File: config.mk
export PLATFORM = ihp-sg13g2
export DESIGN_NAME = print_uart_tx
export DESIGN_NICKNAME = d
export VERILOG_FILES = /design/src/rtl/print_uart_tx.sv
export SDC_FILE = /design/constraint.sdc
export NUM_CORES = 1
export LEC_CHECK = 0
export BUFFER_PORTS_ARGS = -buffer_cell sg13g2_buf_4
export CAP_MARGIN = 5
export CORE_MARGIN = 17
export CORE_UTILIZATION = 25
export CTS_BUF_LIST = sg13g2_buf_8
export DETAILED_ROUTE_END_ITERATION = 8
export SLEW_MARGIN = 20
export SYNTH_ARGS = -nofsm -noshare
export SYNTH_HDL_FRONTEND = slang
export SYNTH_SLANG_ARGS = --single-unit
File: constraint.sdc
create_clock -name CLK -period 2.25 [get_ports CLK]
set_clock_uncertainty 0.2 [all_clocks]
set_input_delay 0.225 -clock CLK [delete_from_list [all_inputs] [get_ports CLK]]
set_output_delay 0.225 -clock CLK [all_outputs]
set_load 0.005 [all_outputs]
File: src/rtl/print_uart_tx.sv
// print_uart_tx: buffers 32-bit words from the core's print port in a FIFO and
// serializes each one onto an 8N1 UART line. It never back-pressures the core:
// a push that finds the FIFO full (with no pop in the same cycle) is dropped
// and OVERFLOW is set.
// Optional build macro PRINT_HEX_ASCII_EN: when defined, each word is sent as
// 8 uppercase ASCII hex digits (MS nibble first) followed by a line feed. When
// it is undefined, the word is sent as 4 raw bytes, little-endian.
// Ports:
//   CLK        system clock (posedge)
//   RESET      asynchronous, active-high reset
//   PRINT_VAL  word to print; PRINT_EN pushes it
//   PRINT_EN   push strobe, one word per high cycle
//   OVF_CLR    synchronous clear of OVERFLOW
//   TX         registered UART line, idle high
//   BUSY       FIFO non-empty or a frame in progress
//   FIFO_LEVEL words currently buffered
//   OVERFLOW   sticky flag, set when a push is dropped
module print_uart_tx #(
  parameter int FIFO_DEPTH   = 16,
  parameter int CLKS_PER_BIT = 868
) (
  input  logic                        CLK,
  input  logic                        RESET,
  input  logic [31:0]                 PRINT_VAL,
  input  logic                        PRINT_EN,
  input  logic                        OVF_CLR,
  output logic                        TX,
  output logic                        BUSY,
  output logic [$clog2(FIFO_DEPTH):0] FIFO_LEVEL,
  output logic                        OVERFLOW
);

  localparam int AW = $clog2(FIFO_DEPTH);
  localparam int LW = AW + 1;
  localparam int CW = $clog2(CLKS_PER_BIT);
  localparam logic [CW-1:0] BAUD_LAST = CW'(CLKS_PER_BIT - 1);

`ifdef PRINT_HEX_ASCII_EN
  localparam int BI_W = 4;
  localparam logic [BI_W-1:0] LAST_BYTE = 4'd8;
`else
  localparam int BI_W = 2;
  localparam logic [BI_W-1:0] LAST_BYTE = 2'd3;
`endif

  typedef enum logic [1:0] {
    IDLE  = 2'd0,
    START = 2'd1,
    DATA  = 2'd2,
    STOP  = 2'd3
  } state_t;

  // ---------------------------------------------------------------------------
  // FIFO
  // ---------------------------------------------------------------------------
  logic [31:0]   mem [FIFO_DEPTH];
  logic [AW-1:0] wr_ptr;
  logic [AW-1:0] rd_ptr;
  logic          full;
  logic          empty;
  logic          push;
  logic          pop;
  logic          drop;
  state_t        state;

  assign full  = (FIFO_LEVEL == LW'(FIFO_DEPTH));
  assign empty = (FIFO_LEVEL == '0);
  assign pop   = (state == IDLE) && !empty;
  // A pop in the same cycle frees a slot, so a push into a full FIFO is kept.
  assign push  = PRINT_EN && (!full || pop);
  assign drop  = PRINT_EN && full && !pop;

  always_ff @(posedge CLK) begin
    if (push) begin
      mem[wr_ptr] <= PRINT_VAL;
    end
  end

  always_ff @(posedge CLK or posedge RESET) begin
    if (RESET) begin
      wr_ptr     <= '0;
      rd_ptr     <= '0;
      FIFO_LEVEL <= '0;
      OVERFLOW   <= 1'b0;
    end else begin
      if (push) begin
        wr_ptr <= wr_ptr + AW'(1);
      end
      if (pop) begin
        rd_ptr <= rd_ptr + AW'(1);
      end
      if (push && !pop) begin
        FIFO_LEVEL <= FIFO_LEVEL + LW'(1);
      end else if (pop && !push) begin
        FIFO_LEVEL <= FIFO_LEVEL - LW'(1);
      end
      // A new drop takes priority over a clear in the same cycle.
      if (drop) begin
        OVERFLOW <= 1'b1;
      end else if (OVF_CLR) begin
        OVERFLOW <= 1'b0;
      end
    end
  end

  // ---------------------------------------------------------------------------
  // Current byte selection
  // ---------------------------------------------------------------------------
  logic [31:0]     hold;
  logic [BI_W-1:0] byte_idx;
  logic [2:0]      bit_idx;
  logic [CW-1:0]   baud_cnt;
  logic [7:0]      cur_byte;
  logic [2:0]      next_bit;

  assign next_bit = bit_idx + 3'd1;

`ifdef PRINT_HEX_ASCII_EN
  logic [31:0] hex_shift;
  logic [3:0]  nib;

  // Shift the wanted nibble to the top: byte index n selects hold[31-4n -: 4].
  assign hex_shift = hold << {byte_idx[2:0], 2'b00};
  assign nib       = hex_shift[31:28];

  always_comb begin
    cur_byte = 8'h0A;
    if (byte_idx != LAST_BYTE) begin
      if (nib < 4'd10) begin
        cur_byte = 8'h30 + {4'h0, nib};
      end else begin
        cur_byte = 8'h37 + {4'h0, nib};
      end
    end
  end
`else
  assign cur_byte = hold[{byte_idx, 3'b000} +: 8];
`endif

  // ---------------------------------------------------------------------------
  // Transmit FSM; TX is registered alongside the state
  // ---------------------------------------------------------------------------
  always_ff @(posedge CLK or posedge RESET) begin
    if (RESET) begin
      state    <= IDLE;
      TX       <= 1'b1;
      hold     <= '0;
      byte_idx <= '0;
      bit_idx  <= '0;
      baud_cnt <= '0;
    end else begin
      case (state)
        IDLE: begin
          TX       <= 1'b1;
          baud_cnt <= '0;
          if (pop) begin
            hold     <= mem[rd_ptr];
            byte_idx <= '0;
            state    <= START;
            TX       <= 1'b0;
          end
        end
        START: begin
          if (baud_cnt == BAUD_LAST) begin
            baud_cnt <= '0;
            bit_idx  <= '0;
            state    <= DATA;
            TX       <= cur_byte[0];
          end else begin
            baud_cnt <= baud_cnt + CW'(1);
          end
        end
        DATA: begin
          if (baud_cnt == BAUD_LAST) begin
            baud_cnt <= '0;
            if (bit_idx == 3'd7) begin
              state <= STOP;
              TX    <= 1'b1;
            end else begin
              bit_idx <= next_bit;
              TX      <= cur_byte[next_bit];
            end
          end else begin
            baud_cnt <= baud_cnt + CW'(1);
          end
        end
        STOP: begin
          if (baud_cnt == BAUD_LAST) begin
            baud_cnt <= '0;
            if (byte_idx != LAST_BYTE) begin
              // Next byte of the same word follows with no idle gap.
              byte_idx <= byte_idx + BI_W'(1);
              state    <= START;
              TX       <= 1'b0;
            end else begin
              state <= IDLE;
              TX    <= 1'b1;
            end
          end else begin
            baud_cnt <= baud_cnt + CW'(1);
          end
        end
        default: begin
          state <= IDLE;
          TX    <= 1'b1;
        end
      endcase
    end
  end

  assign BUSY = (state != IDLE) || !empty;

endmodule

# Word-level counts from Yosys, hierarchy flattened
# Memories as Yosys holds them, arrays and structs flattened. A register that Yosys moved wholly into a read port is not among the register bits.
# Index checks and enable logic that the tools add are counted.
# totals
regBits	32
ram_bits	512
input_bits	36
out_inout_bits	8
elab_cells	90
n_memories	1
# op_classes
n_addsub	7
order_cmp	1
n_eq_ne	14
n_shift	1
muxes	32
n_reduce_logical	25
# mem_list
name	depth	word_bits	rd	rd_ports_with_merged_regs	write_ports	line_no	source
mem	16	32	1	1	1	56	logic [31:0] mem [FIFO_DEPTH];
# op_table
operator	n
32-bit by 6-bit indexed part select with 8-bit output	1
10-bit one-hot mux with 2 select lines	1
2-bit 2-to-1 mux	8
2-bit inequality test, second input constant	8
1-bit 2-to-1 mux	12
10-bit by 1-bit adder with 10-bit output, second input constant	1
10-bit == test, second input constant	1
10-bit 2-to-1 mux	1
5-bit 2-to-1 mux	2
2-bit nonzero test	5
3-bit 2-to-1 mux	3
4-bit by 1-bit adder with 4-bit output, second input constant	2
2-bit one-hot mux with 4 select lines	1
4-bit AND reduction	2
1-bit logical AND	6
3-bit one-hot mux with 2 select lines	1
5-bit by 1-bit adder with 5-bit output, second input constant	1
5-bit == test, second input constant	1
5-bit logical NOT	1
5-bit AND reduction	1
5-bit by 1-bit subtractor with 5-bit output, second input constant	1
2-bit == test, second input constant	2
1-bit logical NOT	4
3-bit by 4-bit less-than comparator with 1-bit output, second input constant	1
other kinds (12)	13

# Depth between registers and ports, before layout
# Gate-level depths: netlist of run 1.
# depth
ltp_word	9
depth_mapped	11

# Worst setup path before layout of run 1
# Ideal clock, no wire load.
# synth_path
path_type	flip-flop to flip-flop
start	register state[0]
end	memory mem[3][10]
setup_time_ps	122
arrival_time_ps	1284
required_time_ps	1928
setup_slack_ps	644
stages_incl_launch_ff	12
n_path_buf	6
synth_period_minus_slack_ps	1606
cell_sequence	dfrbpq_1 -> buf_16 -> or2_1 -> buf_4 -> nand3_1 -> buf_4 -> nand4_1 -> buf_8 -> nor3_2 -> buf_8 -> buf_16 -> mux2_1
# synth_via
elab_chain_cells	6
# synth_rtl
item	line_no	source
from (decl)	64	state_t state;
from (signal assigned)	145	state <= IDLE;
from (signal assigned)	159	state <= START;
from (signal assigned)	167	state <= DATA;
2-bit logical NOT	68	assign pop = (state == IDLE) && !empty;
1-bit logical AND	68	
1-bit logical OR	70	assign push = PRINT_EN && (!full || pop);
1-bit logical AND	70	
1-bit 2-to-1 mux	74	if (push) begin
1-bit 2-to-1 mux (not written as such)	75	mem[wr_ptr] <= PRINT_VAL;
to (decl)	56	
# No other way between the ends.

# Final worst setup path of run 1
# layout_path
start	register state[1]
end	memory mem[9][10]
# Same word-level chain as after synthesis.

==> results of run 1 <==
metal layers:
layer,wire [µm],GRT usage
Metal5,3,0
Metal4,523,0
Metal3,39800,0.0825
Metal2,44700,0.111
what timing repair did:
item,in CTS,in global routing
hold buffers,35,0
setup buffers,0,4
hold endpoints to repair,307,0
gates resized for setup,0,0
setup endpoints to repair,0,11
logic make-up after synthesis:
logic type                Yosys count  synth area share
and+or+nand+nor                   108            0.0209
AOI/OAI and AO/OA                  27           0.00534
xor gates and xnor gates           22           0.00639
DFF                               576             0.565
other                               1          0.000145
buffers and inverters             217            0.0775
muxes                             712             0.325
flip-flops by register name (all words and copies together) (netlist names):
| signal | cells |
|---|---|
| hold | 32 |
| rd_ptr | 4 |
| OVERFLOW | 1 |
| TX | 1 |
| wr_ptr | 4 |
| state | 2 |
| FIFO_LEVEL | 5 |
| mem | 512 |
| baud_cnt | 10 |
| byte_idx | 2 |
| bit_idx | 3 |
final cells by class:
class                      count  area, µm²  area share
sequential                   576      28200       0.508
multi-input combinational    869      17900       0.322
tie                          512       3720      0.0669
timing repair buffer         329       3380      0.0609
clock buffer                  97       2290      0.0412
inverter                      12       65.3     0.00118
synth_stat cells:
master	instances	area, µm²
xor2_1	6	87.1
a21o_1	1	12.7
and2_1	7	63.5
nor4_2	2	43.5
nand3b_1	2	25.4
mux2_1	545	9890
inv_1	12	65.3
nand3_1	10	90.7
or2_1	6	54.4
nor3_1	4	36.3
nor2b_1	2	18.1
nor2_2	13	142
buf_2	19	172
tiehi	1	7.26
o21ai_1	9	81.6
mux4_1	167	6360
xnor2_1	16	232
nor4_1	7	76.2
or3_1	1	12.7
buf_16	51	2310
buf_1	110	798
nor2_1	19	138
dfrbpq_1	576	28200
buf_4	7	102
nand2b_1	4	36.3
nor3_2	3	49.0
and4_1	1	14.5
or4_1	1	14.5
or3_2	1	14.5
nand2_1	16	116
a221oi_1	3	43.5
buf_8	18	425
a22oi_1	1	10.8
a21oi_1	13	118
nand4_1	9	98.0
worst min path at each step:
| stage | from | end | slack, ns | depth (start not counted) |
|---|---|---|---|---|
| 4_1_cts | OVF_CLR | OVERFLOW | 0.11 | 3 |
| 3_3_place_gp | mem[6][1] | mem[6][1] | 0.11 | 1 |
| 3_5_place_dp | mem[12][14] | mem[12][14] | 0.11 | 1 |
| 6_report | mem[8][12] | mem[8][12] | 0.12 | 1 |
| 5_1_grt | OVF_CLR | OVERFLOW | 0.1 | 3 |
| 2_1_floorplan | OVERFLOW | OVERFLOW | 0.08 | 2 |
worst max-delay path, stage by stage (launching register included):
cell      delay [ns]
dfrbpq_1        0.21
or2_1           0.16
nand3_1         0.16
nand4_1         0.22
buf_1           0.16
nor2_2          0.33
buf_1           0.32
mux2_1          0.21
power by group:
| group | internal [mW] | switching (mW) |
|---|---|---|
| clock | 3.17 | 2.60 |
| combinational | 4.33 | 2.22 |
| sequential | 19.8 | 1.53 |
metrics by stage:
stage / power, mW / std cells / cell area (µm²) / utilization
2_1_floorplan: 26.8 / 2174 / 53700 / -
3_3_place_gp: 28.0 / 2259 / 52700 / 0.267
3_5_place_dp: 28.1 / 2259 / 52700 / 0.267
4_1_cts: 33.9 / 2391 / 55500 / 0.281
5_1_grt: 35.0 / 2395 / 55600 / 0.281
6_report: 33.7 / 2395 / 55600 / 0.281
==> impl_metrics.env, run 1 <==
export IMPL_status="finished, violations left"
export IMPL_violations="max-fanout violations"
export IMPL_htreeDepth=4
export IMPL_critPathKind="flop to flop"
export IMPL_die_x_um=481
export IMPL_critical_path_required_ns=2.31
export IMPL_max_freq_mhz=476
export IMPL_finalSetupViolations=0
export IMPL_fin_ws_ns=0.150
export IMPL_cts_root_buf="buf_8"
export IMPL_synthCells=1663
export IMPL_first_pass_iters=4
export IMPL_gp_congestion=0.445
export IMPL_cts_sinks=576
export IMPL_start_kind="flop"
export IMPL_syn_to_final_growth_pct=11.1
export IMPL_drv_fanout=1
export IMPL_reg2reg_from="state[1]"
export IMPL_grt_usage=0.0477
export IMPL_endpoint="mem[9][10]"
export IMPL_cts_buffers=89
export IMPL_fill_cells=12600
export IMPL_yosysUniqueCellTypes=35
export IMPL_grt_pass1_wl_mm=126
export IMPL_avgRoutedWirePerCell_um=35.5
export IMPL_drc=0
export IMPL_first_iter_violations=542
export IMPL_core_area_um2=197000
export IMPL_start_util=0.253
export IMPL_avgSynthCellArea_um2=30.1
export IMPL_hpwl_mm=62.9
export IMPL_hold_ws_ns=0.116
export IMPL_grt_max_degree=17
export IMPL_drv_cap=0
export IMPL_final_common_cell="dfrbpq_1"
export IMPL_period_needed_ns=2.10
export IMPL_route_vias_total=14400
export IMPL_maxSlewHeadroom=0.822
export IMPL_io_pins=44
export IMPL_ant_nets=0
export IMPL_drt_total_wl_mm=85.0
export IMPL_grt_pass1_vias=16300
export IMPL_fin_nets=2425
export IMPL_worstSetupStartpoint="state[1]"
export IMPL_tap_cells=0
export IMPL_fin_tns_setup_ns=0
export IMPL_r2r_slack_ns=0.15
export IMPL_clock_path_buffers=3
export IMPL_tightest_slew_ns=0.447
export IMPL_hold_path_class="flop to flop"
export IMPL_most_common_layout_cells="dfrbpq_1 (576), mux2_1 (545), tiehi (512), buf_1 (178), mux4_1 (167)"
export IMPL_synth_seq_area_share=0.565
export IMPL_synth_warnings=1
export IMPL_cts_tree="done"
export IMPL_antenna_found_initial=0
export IMPL_die_height_um=481
export IMPL_routed_via_density=6.00
export IMPL_slew_viol_final=0
export IMPL_drive_above_1_share=0.0969
export IMPL_overflow=0
export IMPL_crit_fanout=8
export IMPL_n_antenna_cell=0
export IMPL_pre_cts_ws_ns=0.114
export IMPL_yosys_register_bits=576
export IMPL_die_area_um2=231000
export IMPL_fp_row_count=117
export IMPL_period_share=0.934
export IMPL_cp_end_kind="flop"
export IMPL_hold_viol=0
export IMPL_cellLeakagePower_nw=9220
export IMPL_clk_pin_slew_worst_paths_ns=0.03
export IMPL_ir_worst_vdd_mv=6.25
export IMPL_syn_area_um2=50000
export IMPL_clock_latency_ns=0.39
export IMPL_power_density_nw_per_um2=607
export IMPL_worstReg2RegEnd="mem[9][10]"
export IMPL_r2r_cells=7
export IMPL_port_buffers=43
export IMPL_cp_arrival_ns=2.16
Power figures use the tool's default switching activity.
==> run 2: changes to the inputs <==
Clock period 2.25 ns to 1.86 ns, I/O delays scaled along.
==> run 2 against run 1 <==
The flow still finishes with violations (max-fanout violations). Routed wire length rose by 2.3%. Critical endpoint is now mem[13][8]. Fmax rose by 20%. Die area did not move. Largest power group unchanged.
==> impl_metrics.env, run 2 (synthesized netlist as in run 1, its figures left out) <==
export IMPL_status="finished, violations left"
export IMPL_violations="max-fanout violations"
export IMPL_route_vias_total=14500
export IMPL_slew_viol_final=0
export IMPL_pre_cts_ws_ns=-0.149
export IMPL_cts_root_buf="buf_8"
export IMPL_crit_fanout=4
export IMPL_critical_path_required_ns=1.92
export IMPL_drt_total_wl_mm=86.9
export IMPL_drt_metal2_wl_mm=46.0
export IMPL_max_freq_mhz=569
export IMPL_critPathKind="flop to flop"
export IMPL_overflow=0
export IMPL_hpwl_mm=64.2
export IMPL_endpoint="mem[13][8]"
export IMPL_grt_pass1_wl_mm=129
export IMPL_top_regs="mem x512, hold x32, baud_cnt x10"
export IMPL_finalNonFillerCells=2443
export IMPL_tap_cells=0
export IMPL_final_common_cell="dfrbpq_1"
export IMPL_path_common_cell="buf_1"
export IMPL_syn_to_final_growth_pct=12.8
export IMPL_route_metal3_wl_mm=40.0
export IMPL_finalSetupViolations=0
export IMPL_core_area_um2=197000
export IMPL_crit_slowest_cell="buf_2"
export IMPL_first_iter_violations=528
export IMPL_cellLeakagePower_nw=9170
export IMPL_fp_row_count=117
export IMPL_place_inst=2278
export IMPL_die_x_um=481
export IMPL_htreeDepth=4
export IMPL_max_stage_delay_ns=0.19
export IMPL_ir_worst_vdd_mv=11.1
export IMPL_die_height_um=481
export IMPL_hold_ws_ns=0.113
export IMPL_gp_congestion=0.444
export IMPL_first_pass_iters=4
export IMPL_hold_viol=0
export IMPL_antenna_found_initial=0
export IMPL_r2r_slack_ns=0.10
export IMPL_worstReg2RegEnd="mem[13][8]"
export IMPL_postLayoutCellArea_um2=56400
export IMPL_multi_input_area_um2=17900
export IMPL_dr_wl_metal4_um=846
export IMPL_grt_usage=0.0487
export IMPL_clock_latency_ns=0.38
export IMPL_io_pins=44
export IMPL_cts_buffers=90
export IMPL_cts_sinks=576
export IMPL_fin_ws_ns=0.103
export IMPL_crit_chain="or2_1 > nand3_1 > buf_1 > nand4_1 > buf_1 > nor2_2 > buf_2 > buf_1 > mux2_1"
export IMPL_die_area_um2=231000
export IMPL_worstSetupStartpoint="state[0]"
export IMPL_routed_via_density=5.95
export IMPL_regMostFlops="mem"
export IMPL_grt_pass1_vias=16300
export IMPL_period_share=0.945
export IMPL_fin_nets=2472
export IMPL_fill_cells=12700
export IMPL_reg2reg_from="state[0]"
export IMPL_routed_top_layer="Metal5"
export IMPL_cp_arrival_ns=1.82
export IMPL_place_area_um2=53100
export IMPL_start_util=0.253
export IMPL_cts_tree="done"
export IMPL_period_needed_ns=1.76
export IMPL_drv_fanout=1
export IMPL_start_kind="flop"
export IMPL_cp_end_kind="flop"
export IMPL_clk_pin_slew_worst_paths_ns=0.03
export IMPL_power_density_nw_per_um2=727
export IMPL_port_buffers=43
export IMPL_avgRoutedWirePerCell_um=35.6
export IMPL_ant_nets=0
export IMPL_r2r_cells=9
export IMPL_grt_max_degree=17
export IMPL_hold_path_class="flop to flop"
export IMPL_drv_cap=0
export IMPL_drc=0
export IMPL_most_common_layout_cells="dfrbpq_1 (576), mux2_1 (545), tiehi (512), mux4_1 (167), buf_1 (165)"
export IMPL_clock_path_buffers=3
export IMPL_n_antenna_cell=0
export IMPL_largest_reg_flops=512
export IMPL_maxSlewHeadroom=0.832
export IMPL_seq_area_um2=28200
export IMPL_fin_tns_setup_ns=0
export IMPL_tightest_slew_ns=0.422
export IMPL_drive_above_1_share=0.120
run 2: metrics by stage:
stage	total power, mW	utilization
after global routing	42.7	0.286
after global placement	33.9	0.269
after floorplan	32.4	-
final	41.0	0.286
after CTS	41.2	0.285
after detailed placement	34.1	0.269
run 2: routing by layer:
metal | track usage | vias to the layer above
Metal1 | - | 7780
Metal2 | 0.115 | 6652
Metal3 | 0.0826 | 99
Metal4 | 0.000375 | 2
Metal5 | 0 | -
run 2: critical path: cells and delay by family, from the launching register on:
kind / cells / cell delay [ns]
flops: 1 / 0.18
buf+inv: 4 / 0.63
simple gates: 4 / 0.44
mux: 1 / 0.19
run 2: worst min-delay path by stage:
stage / startpoint / end / slack, ns / depth (start not counted)
3_5_place_dp: bit_idx[0] / bit_idx[0] / 0.10 / 2
4_1_cts: OVF_CLR / OVERFLOW / 0.05 / 3
2_1_floorplan: OVF_CLR / OVERFLOW / 0.06 / 1
3_3_place_gp: bit_idx[0] / bit_idx[0] / 0.09 / 2
5_1_grt: OVF_CLR / OVERFLOW / 0.04 / 3
6_report: bit_idx[0] / bit_idx[0] / 0.11 / 2
run 2: cell type report:
class / count / area share
clock inverter: 1 / 0.000193
sequential: 576 / 0.500
multi-input combinational: 869 / 0.317
clock buffer: 98 / 0.0410
timing repair buffer: 375 / 0.0744
tie: 512 / 0.0659
inverter: 12 / 0.00116
run 2: timing repair:
action / 4_1_cts / 5_1_grt
gates resized for setup: 1 / 12
hold endpoints to repair: 362 / 0
setup endpoints to repair: 171 / 167
setup buffers: 20 / 11
pin swaps: 8 / 6
hold buffers: 35 / 0
run 2: power breakdown:
part | switching [mW] | total, mW | internal [mW]
logic | 2.77 | 8.19 | 5.41
clock network | 3.15 | 7.04 | 3.88
registers | 1.80 | 25.8 | 24.0
total | 7.72 | 41.0 | 33.3
==> run 3: changes to the inputs <==
Settings changed: RECOVER_POWER from default to 25.
==> run 3 against run 2 <==
The run still ends with max-fanout violations unresolved. Combinational power hardly changed. Core utilization hardly changed. Final cell count stayed put. Clock power hardly changed. Non-clock buffer count stayed put. Sequential cell count stayed put. Die area stayed put. Sequential share of layout area hardly changed. Fmax is 0.68% lower. Setup slack worse by 0.012 ns. Critical path type unchanged. Largest power group unchanged. Highest routed layer unchanged.
==> impl_metrics.env, run 3 (synthesized netlist as in run 1, its figures left out) <==
export IMPL_grt_pass1_vias=16300
export IMPL_route_metal3_wl_mm=40.0
export IMPL_cts_sinks=576
export IMPL_port_buffers=43
export IMPL_drt_total_wl_mm=87.0
export IMPL_overflow=0
export IMPL_core_area_um2=197000
export IMPL_critical_path_required_ns=1.92
export IMPL_syn_to_final_growth_pct=12.8
export IMPL_finalNonFillerCells=2443
export IMPL_first_iter_violations=501
export IMPL_avgRoutedWirePerCell_um=35.6
export IMPL_pre_cts_ws_ns=-0.149
export IMPL_status="finished, violations left"
export IMPL_drt_metal2_wl_mm=46.1
export IMPL_fp_row_count=117
export IMPL_htreeDepth=4
export IMPL_hold_viol=0
export IMPL_period_needed_ns=1.77
export IMPL_cp_arrival_ns=1.83
export IMPL_top_regs="mem x512, hold x32, baud_cnt x10"
export IMPL_drv_fanout=1
export IMPL_die_x_um=481
export IMPL_hold_ws_ns=0.109
export IMPL_holdPathStages=2
export IMPL_slew_viol_final=0
export IMPL_power_density_nw_per_um2=728
export IMPL_clk_pin_slew_worst_paths_ns=0.03
export IMPL_most_common_layout_cells="dfrbpq_1 (576), mux2_1 (545), tiehi (512), buf_1 (169), mux4_1 (167)"
export IMPL_postLayoutCellArea_um2=56400
export IMPL_start_util=0.253
export IMPL_die_area_um2=231000
export IMPL_regMostFlops="mem"
export IMPL_period_share=0.951
export IMPL_finalPower_mw=41.0
export IMPL_r2r_cells=9
export IMPL_place_area_um2=53100
export IMPL_hold_path_class="flop to flop"
export IMPL_start_kind="flop"
export IMPL_first_pass_iters=4
export IMPL_die_height_um=481
export IMPL_clock_path_buffers=3
export IMPL_routed_top_layer="Metal5"
export IMPL_dr_wl_metal4_um=846
export IMPL_finalSetupViolations=0
export IMPL_hpwl_mm=64.2
export IMPL_final_common_cell="dfrbpq_1"
export IMPL_critPathKind="flop to flop"
export IMPL_crit_fanout=8
export IMPL_clock_latency_ns=0.38
export IMPL_max_freq_mhz=565
export IMPL_routed_via_density=5.96
export IMPL_place_inst=2278
export IMPL_tap_cells=0
export IMPL_gp_congestion=0.444
export IMPL_grt_pass1_wl_mm=129
export IMPL_cts_root_buf="buf_8"
export IMPL_drv_cap=0
export IMPL_drive_above_1_share=0.116
export IMPL_fin_ws_ns=0.0912
export IMPL_fin_nets=2472
export IMPL_cp_end_kind="flop"
export IMPL_ir_worst_vdd_mv=11.8
export IMPL_antenna_found_initial=0
export IMPL_ant_nets=0
export IMPL_cts_buffers=90
export IMPL_largest_reg_flops=512
export IMPL_n_antenna_cell=0
export IMPL_cts_tree="done"
export IMPL_route_vias_total=14600
export IMPL_violations="max-fanout violations"
export IMPL_tightest_slew_ns=0.411
export IMPL_io_pins=44
export IMPL_maxSlewHeadroom=0.836
export IMPL_drc=0
export IMPL_grt_usage=0.0487
export IMPL_cellLeakagePower_nw=9170
export IMPL_grt_max_degree=17
==> run 3: cell count changes in the layout (fill, tap and decap cells not counted) <==
cell	delta
buf_1	+4
buf_2	-2
buf_4	-6
dlygate4sd2_1	+4
nor4_1	+1
nor4_2	-1
==> run 3: layout make-up <==
type                       count  area (µm²)
sequential                   576       28200
multi-input combinational    869       17900
timing repair buffer         375        4180
tie                          512        3720
fill                       12700      141000
inverter                      12        65.3
clock buffer                  98        2310
clock inverter                 1        10.9
==> run 3: per-stage QoR <==
stage                     setup TNS (ns)   util
after floorplan                        0      -
after global placement             -7.97  0.269
after detailed placement           -8.49  0.269
after CTS                              0  0.285
after global routing             -0.0663  0.286
final                                  0  0.286
==> run 3: worst paths after layout <==
kind	startpoint	to	slack, ns
min reg2reg	OVERFLOW	OVERFLOW	0.11
min	OVERFLOW	OVERFLOW	0.11
max reg2reg	state[1]	mem[12][31]	0.09
min in group asynchronous	RESET	rd_ptr[3]	0.48
max in group asynchronous	RESET	hold[2]	0.39
max	state[1]	mem[12][31]	0.09
==> run 3: repair_timing <==
action	4_1_cts	5_1_grt
resized for setup	1	12
setup buffers	20	11
endpoints found under the hold margin	362	0
endpoints found under the setup margin	171	167
pin swaps	8	6
hold buffers	35	0
==> run 3: worst max-delay path: stages, from the launching register on <==
cell	delay, ns
dfrbpq_1	0.18
or2_1	0.12
nand3_1	0.09
buf_1	0.11
nand4_1	0.16
buf_1	0.15
nor2_2	0.14
buf_2	0.15
buf_4	0.17
mux2_1	0.19
==> run 3: power breakdown <==
group          switching [mW]  internal, mW  total (mW)
Sequential               1.80          24.0        25.8
Clock                    3.15          3.88        7.04
Combinational            2.77          5.40        8.17
==> run 3: layer usage <==
metal / vias to the layer above / track usage
Metal2: 6671 / 0.115
Metal3: 101 / 0.0826
Metal1: 7780 / -
Metal4: 2 / 0.000375
Metal5: - / 0
